`src/rtl/apb_timer_pkg.sv`:
```
// Shared definitions for the APB timer slave: register offsets, CTRL bit
// positions, the APB phase type and small counter helpers.
package apb_timer_pkg;

  localparam logic [2:0] REG_CTRL     = 3'd0;
  localparam logic [2:0] REG_LOAD     = 3'd1;
  localparam logic [2:0] REG_COUNT    = 3'd2;
  localparam logic [2:0] REG_STATUS   = 3'd3;
  localparam logic [2:0] REG_PRESCALE = 3'd4;

  localparam int CTRL_ENABLE      = 0;
  localparam int CTRL_AUTO_RELOAD = 1;
  localparam int CTRL_IRQ_EN      = 2;

  typedef enum logic [1:0] {
    IDLE,
    SETUP,
    ACCESS
  } apb_phase_e;

  function automatic apb_phase_e apb_phase(input logic sel, input logic enable);
    if (!sel) return IDLE;
    return enable ? ACCESS : SETUP;
  endfunction

  // COUNT stops at zero rather than wrapping.
  function automatic logic [31:0] dec_floor0(input logic [31:0] value);
    return (value == 32'd0) ? 32'd0 : value - 32'd1;
  endfunction

endpackage

```
`src/rtl/apb_timer_slave_if.sv`:
```
// APB signal bundle between the AHB-to-APB bridge (master) and the timer slave.
interface apb_timer_slave_if;
  logic [2:0]  Pselx;
  logic        Penable;
  logic        Pwrite;
  logic [31:0] Paddr;
  logic [31:0] Pwdata;
  logic [31:0] Prdata;

  modport master (
    output Pselx, Penable, Pwrite, Paddr, Pwdata,
    input  Prdata
  );

  modport slave (
    input  Pselx, Penable, Pwrite, Paddr, Pwdata,
    output Prdata
  );
endinterface

```
`src/rtl/apb_timer_core.sv`:
```
// Prescaler plus 32-bit down-counter; reports expiry and, in one-shot mode,
// asks the register bank to clear CTRL.enable.
module apb_timer_core
  import apb_timer_pkg::*;
#(
  parameter int unsigned PRESCALE_W = 16,
  parameter logic [31:0] RESET_LOAD = 32'hFFFF_FFFF
) (
  input  logic                  clk,
  input  logic                  rst_n,
  input  logic                  enable,
  input  logic                  auto_reload,
  input  logic [PRESCALE_W-1:0] prescale,
  input  logic [31:0]           load,
  input  logic                  count_wr,
  input  logic [31:0]           count_wdata,
  output logic [31:0]           count,
  output logic                  expire,
  output logic                  hw_disable
);

  logic [PRESCALE_W-1:0] pre_cnt;
  logic                  tick;
  logic                  at_zero;

  assign tick       = enable && (pre_cnt == prescale);
  assign at_zero    = (count == 32'd0);
  assign expire     = tick && at_zero;
  assign hw_disable = expire && !auto_reload;

  always_ff @(posedge clk or negedge rst_n) begin
    if (!rst_n) begin
      pre_cnt <= '0;
    end else if (!enable || tick) begin
      pre_cnt <= '0;
    end else begin
      pre_cnt <= pre_cnt + PRESCALE_W'(1);
    end
  end

  // count_wr and tick never coincide: the copy only happens while disabled.
  always_ff @(posedge clk or negedge rst_n) begin
    if (!rst_n) begin
      count <= RESET_LOAD;
    end else if (count_wr) begin
      count <= count_wdata;
    end else if (tick) begin
      if (at_zero) begin
        if (auto_reload) count <= load;
      end else begin
        count <= dec_floor0(count);
      end
    end
  end

endmodule

```
`src/rtl/apb_timer_slave.sv`:
```
// Zero-wait-state APB timer slave: address decode, register bank and the
// registered read-data path in front of apb_timer_core.
module apb_timer_slave
  import apb_timer_pkg::*;
#(
  parameter int unsigned SEL_INDEX  = 0,
  parameter int unsigned PRESCALE_W = 16,
  parameter logic [31:0] RESET_LOAD = 32'hFFFF_FFFF
) (
  input  logic              Hclk,
  input  logic              Hresetn,
  apb_timer_slave_if.slave  bus,
  output logic              timer_irq
);

  logic                  sel;
  apb_phase_e            phase;
  logic [2:0]            reg_sel;
  logic                  wr_en;
  logic                  rd_en;
  logic [2:0]            ctrl;
  logic                  expired;
  logic [PRESCALE_W-1:0] prescale;
  logic [31:0]           load;
  logic [31:0]           count;
  logic [31:0]           rdata;
  logic [31:0]           prdata;
  logic                  expire;
  logic                  hw_disable;
  logic                  count_wr;
  logic                  unused_bits;

  assign sel         = bus.Pselx[SEL_INDEX];
  assign phase       = apb_phase(sel, bus.Penable);
  assign reg_sel     = bus.Paddr[4:2];
  assign wr_en       = (phase == ACCESS) && bus.Pwrite;
  assign rd_en       = (phase == SETUP) && !bus.Pwrite;
  assign count_wr    = wr_en && (reg_sel == REG_LOAD) && !ctrl[CTRL_ENABLE];
  assign unused_bits = ^{bus.Pselx, bus.Paddr[31:5], bus.Paddr[1:0]};

  // A bus write to CTRL overrides the one-shot self-disable in the same cycle.
  always_ff @(posedge Hclk or negedge Hresetn) begin
    if (!Hresetn) begin
      ctrl <= '0;
    end else if (wr_en && (reg_sel == REG_CTRL)) begin
      ctrl <= bus.Pwdata[2:0];
    end else if (hw_disable) begin
      ctrl[CTRL_ENABLE] <= 1'b0;
    end
  end

  always_ff @(posedge Hclk or negedge Hresetn) begin
    if (!Hresetn) begin
      load     <= RESET_LOAD;
      prescale <= '0;
    end else if (wr_en) begin
      if (reg_sel == REG_LOAD)     load     <= bus.Pwdata;
      if (reg_sel == REG_PRESCALE) prescale <= bus.Pwdata[PRESCALE_W-1:0];
    end
  end

  // Expiry has priority over a same-cycle write-1-to-clear.
  always_ff @(posedge Hclk or negedge Hresetn) begin
    if (!Hresetn) begin
      expired <= 1'b0;
    end else if (expire) begin
      expired <= 1'b1;
    end else if (wr_en && (reg_sel == REG_STATUS) && bus.Pwdata[0]) begin
      expired <= 1'b0;
    end
  end

  always_comb begin
    rdata = '0;
    case (reg_sel)
      REG_CTRL:     rdata = {29'd0, ctrl};
      REG_LOAD:     rdata = load;
      REG_COUNT:    rdata = count;
      REG_STATUS:   rdata = {31'd0, expired};
      REG_PRESCALE: rdata = 32'(prescale);
      default:      rdata = '0;
    endcase
  end

  // Captured at the end of setup so data is stable for the whole access phase.
  always_ff @(posedge Hclk or negedge Hresetn) begin
    if (!Hresetn) begin
      prdata <= '0;
    end else if (rd_en) begin
      prdata <= rdata;
    end
  end

  assign bus.Prdata = prdata;
  assign timer_irq  = expired & ctrl[CTRL_IRQ_EN];

  apb_timer_core #(
    .PRESCALE_W (PRESCALE_W),
    .RESET_LOAD (RESET_LOAD)
  ) u_core (
    .clk         (Hclk),
    .rst_n       (Hresetn),
    .enable      (ctrl[CTRL_ENABLE]),
    .auto_reload (ctrl[CTRL_AUTO_RELOAD]),
    .prescale    (prescale),
    .load        (load),
    .count_wr    (count_wr),
    .count_wdata (bus.Pwdata),
    .count       (count),
    .expire      (expire),
    .hw_disable  (hw_disable)
  );

endmodule

```
`src/flat_wrapper.sv`:
```
// flat-port wrapper written by rule: the top's interface ports become plain ports
module apb_timer_slave_flat import apb_timer_pkg::*;
#(
  parameter int unsigned SEL_INDEX  = 0,
  parameter int unsigned PRESCALE_W = 16,
  parameter logic [31:0] RESET_LOAD = 32'hFFFF_FFFF
)
  (Hclk, Hresetn, timer_irq, bus_Pselx, bus_Penable, bus_Pwrite, bus_Paddr, bus_Pwdata, bus_Prdata);
  apb_timer_slave_if bus_i ();
  input  logic Hclk;
  input  logic Hresetn;
  output logic timer_irq;
  input wire logic [$bits(bus_i.Pselx)-1:0] bus_Pselx;
  input wire logic [$bits(bus_i.Penable)-1:0] bus_Penable;
  input wire logic [$bits(bus_i.Pwrite)-1:0] bus_Pwrite;
  input wire logic [$bits(bus_i.Paddr)-1:0] bus_Paddr;
  input wire logic [$bits(bus_i.Pwdata)-1:0] bus_Pwdata;
  output wire logic [$bits(bus_i.Prdata)-1:0] bus_Prdata;
  assign bus_i.Pselx = bus_Pselx;
  assign bus_i.Penable = bus_Penable;
  assign bus_i.Pwrite = bus_Pwrite;
  assign bus_i.Paddr = bus_Paddr;
  assign bus_i.Pwdata = bus_Pwdata;
  assign bus_Prdata = bus_i.Prdata;
  apb_timer_slave #(.SEL_INDEX(SEL_INDEX), .PRESCALE_W(PRESCALE_W), .RESET_LOAD(RESET_LOAD)) u_core (.Hclk(Hclk), .Hresetn(Hresetn), .bus(bus_i), .timer_irq(timer_irq));
endmodule
```
`config.mk`:
```
export PLATFORM = ihp-sg13g2
export DESIGN_NAME = apb_timer_slave_flat
export DESIGN_NICKNAME = d
export VERILOG_FILES = /design/src/rtl/apb_timer_pkg.sv /design/src/rtl/apb_timer_slave_if.sv /design/src/rtl/apb_timer_core.sv /design/src/rtl/apb_timer_slave.sv /design/src/flat_wrapper.sv
export SDC_FILE = /design/constraint.sdc
export NUM_CORES = 1
export LEC_CHECK = 0
export ABC_AREA = 0
export BUFFER_PORTS_ARGS = -buffer_cell sg13g2_buf_2
export CAP_MARGIN = 25
export CORE_ASPECT_RATIO = 1.4
export CORE_MARGIN = 24
export CORE_UTILIZATION = 63
export CTS_CLUSTER_DIAMETER = 100
export CTS_CLUSTER_SIZE = 8
export DETAILED_ROUTE_END_ITERATION = 16
export GPL_TIMING_DRIVEN = 0
export HOLD_SLACK_MARGIN = 0.1
export MAX_ROUTING_LAYER = Metal4
export PLACE_DENSITY = 0.95
export REMOVE_ABC_BUFFERS = 1
export SLEW_MARGIN = 20
export SYNTH_ARGS = -nofsm -noshare
export SYNTH_HDL_FRONTEND = slang
export SYNTH_SLANG_ARGS = --single-unit
```
`constraint.sdc`:
```
create_clock -name Hclk -period 3.1 [get_ports Hclk]
set_clock_uncertainty 0.05 [all_clocks]
set_input_delay 0 -clock Hclk [delete_from_list [all_inputs] [get_ports Hclk]]
set_output_delay 0 -clock Hclk [all_outputs]
set_load 0.01 [all_outputs]
```
==> flow_metrics.tcl <==
set metrics [dict create \
    status "finished with violations" \
    violations "fanout limit" \
    path_cells "dlygate4sd3_1, buf_2, buf_1, buf_1, inv_1, nor4_1, buf_1, buf_1, nor2b_1, buf_1, buf_1, buf_1, buf_1, or3_1, and4_1" \
    overflow 0 \
    synth_area_per_cell_sq_um 16.79 \
    path_max_fanout 8 \
    cts_sinks 132 \
    maxSlewViolCount 0 \
    crit_path_frequent_cell "buf_1" \
    fp.dieH_microns 219.4 \
    clock_latency_ns 0.37 \
    area_delta_synth_final_pct 23.04 \
    routed_wl_microns 40980 \
    seq_area_frac_synth_pct 48.94 \
    synth_top_cell_area_share_pct 48.94 \
    cp_data_required_time_ns 3.30 \
    final.setup.tns_ns 0 \
    antenna_found_initial 0 \
    cts_tree "done" \
    rsz0062_at_grt "no" \
    dr.pass1.iters 7 \
    wl_per_cell_microns 41.91 \
    fill_cells 637 \
    end_kind "flop" \
    yosysUniqueCellTypes 31 \
    worstSetupPathType "input pin to flop" \
    cp.depth 15 \
    netlist_instances 787 \
    fmax_mhz 331.5 \
    nets 1047 \
    max_stage_delay_ns 0.39 \
    r2r_cells 8 \
    place_inst 866 \
    grt_pass1_wl_microns 60330 \
    synth.most_common_cell "dfrbpq_1" \
    hold_violations 0 \
    routed_via_density 8.273 \
    ir_drop_v 0.007667 \
    clk_pin_slew_worst_paths_ns 0.03 \
    root_buffer "buf_8" \
    dieArea_sq_mm 0.03738 \
    drive_gt1_share_pct 13.09 \
    worst_pin_slew_ns 0.5979 \
    whs_path_depth 3 \
    synth.area.top_cells "dfrbpq_1 49%, mux2_1 7.0%, nor2_1 4.4%" \
    vias 8091 \
    die_w_microns 170.4 \
    setup_viol 0 \
    rows 44 \
    grt_start_max_net_pins 17 \
    gp_congestion 0.6507 \
    ioPinCount 104 \
    synth_top_area_cell "dfrbpq_1" \
    post_cts_resized 0 \
    drv_cap 0 \
    dp_hpwl_microns 23610 \
    coreArea_sq_mm 0.02036 \
    cts.path.max_buffers 3 \
    yosysWarnings 1 \
    num_tap_cells 0 \
    htreeDepth 5 \
    ant_nets 0 \
    crit_path_start_kind "input pin" \
    cp_num_buf_inv 11 \
    p_leak_nw 418.5 \
    drtIter0Drc 1321 \
    min_period_over_period_pct 97.30 \
    critPathSlowestCell "nor4_1" \
    synthTopCellsByCount "132 x dfrbpq_1, 81 x nor2_1, 64 x a21oi_1" \
    slew_headroom_pct 76.16 \
    io_buffers 72 \
    fin_crit_ns 3.016 \
    drv_fanout 1 \
    ys.flop_type "dfrbpq_1" \
    power.density_mw_per_mm2 367.0 \
    cpLargestDelayFamily "buffers and inverters" \
    grt_pass1_vias 7539 \
    numCtsBuffers 49 \
    initial_core_util_pct 64.91 \
    instances_no_fill 978 \
    ys_seq_elements 132 \
    drc 0 \
    syn_area_sq_mm 0.01321 \
    n_antenna_cell 0 \
    worstPathArrival_ns 3.22 \
    hold_path.class "input pin to flop" \
    grtUsageTotal_pct 20.19 \
]
-- worst paths after layout --
check / to / slack, ns / start
min reg2reg: u_core.bus.Prdata[21] / 0.25 / u_core.bus.Prdata[21]
max in group asynchronous: u_core.u_core.pre_cnt[1] / 1.86 / Hresetn
max reg2reg: u_core.u_core.count[25] / 0.39 / u_core.u_core.count[0]
max: u_core.u_core.count[24] / 0.08 / bus_Paddr[2]
min: u_core.load[6] / 0.10 / bus_Pwdata[6]
min in group asynchronous: u_core.u_core.count[26] / 0.34 / Hresetn
-- routing by layer --
metal	wire (microns)	global-route usage, %	share of wire (%)	vias up
Metal1	-	-	-	3273
Metal2	17570	36.82	43	3699
Metal3	14740	17.87	36	1119
Metal4	8678	6.484	21	0
Metal5	0	-	0	-
-- layout by cell type, fill, tap and decap left out --
master           n
nand3b_1         5
dfrbpq_1       132
a21oi_1         64
xor2_1          14
buf_1           75
or3_1            3
xnor2_1         19
buf_8           33
nand3_1         28
a22oi_1         20
nand2b_1        26
nor3_1          21
nor4_1          18
nand2_1         38
and3_1          15
nor4_2           4
and4_1          14
dlygate4sd3_1   59
inv_1           31
o21ai_1         54
nor3_2           3
nor2b_1          4
buf_16          16
buf_2           72
a21o_1           5
nor2_1          81
nand4_1         22
and2_1          13
or2_1           21
mux2_1          51
a221oi_1        17
-- report_power, final --
part / internal (mW) / switching, mW
Sequential: 2.72 / 0.253
Combinational: 0.343 / 0.426
Clock: 1.53 / 0.686
Total: 4.60 / 1.37
-- registers in the layout, indices dropped and copies added, names as in the netlist --
name                   count
u_core.load               32
u_core.prescale           16
u_core.u_core.count       32
u_core.u_core.pre_cnt     16
u_core.ctrl                3
u_core.expired             1
u_core.bus.Prdata         32
-- cell families (layout without fill, tap and decap cells) --
family	after synthesis	in the layout	synth area share (%)
mux	51	51	7.003
simple gates	316	316	22.37
xor+xnor	33	33	3.625
buf+inv	95	286	5.973
compound gates	160	160	12.09
flops	132	132	48.94
-- worst reg2reg max path: stages (launching register included) --
cell	delay, ns
dfrbpq_1	0.26
nand4_1	0.37
nor4_2	0.40
nand4_1	0.60
and3_1	0.25
buf_1	0.18
buf_1	0.20
nand3_1	0.11
mux2_1	0.17
-- metrics by stage --
stage,power (mW),hold WS [ns],worst slack [ns],utilization (%),cell area (sq um)
finish,5.966,0.1026,0.08356,79.87,16260
global route,6.089,0.1071,0.09089,79.87,16260
CTS,5.821,0.1006,0.3614,79.87,16260
detailed placement,3.582,0.09082,0.3974,67.64,13770
global placement,3.540,0.08903,-3.513,64.96,13230
floorplan,3.302,0.02217,-1.382,-,12570
-- cell type report --
type	count	area [sq um]	share of cell area, %
clock inverters	4	21.77	0.1339
multi-input cells	560	5958	36.65
repair buffers	206	2161	13.29
inverters	27	147.0	0.9039
clock buffers	49	1504	9.251
flip-flops and latches	132	6467	39.77
-- repair_timing --
action                                 CTS  global route
hold buffers                            59             0
setup buffers                            0             0
endpoints found under the hold margin   89             0
No activity file was read; power rests on OpenSTA's default activity.
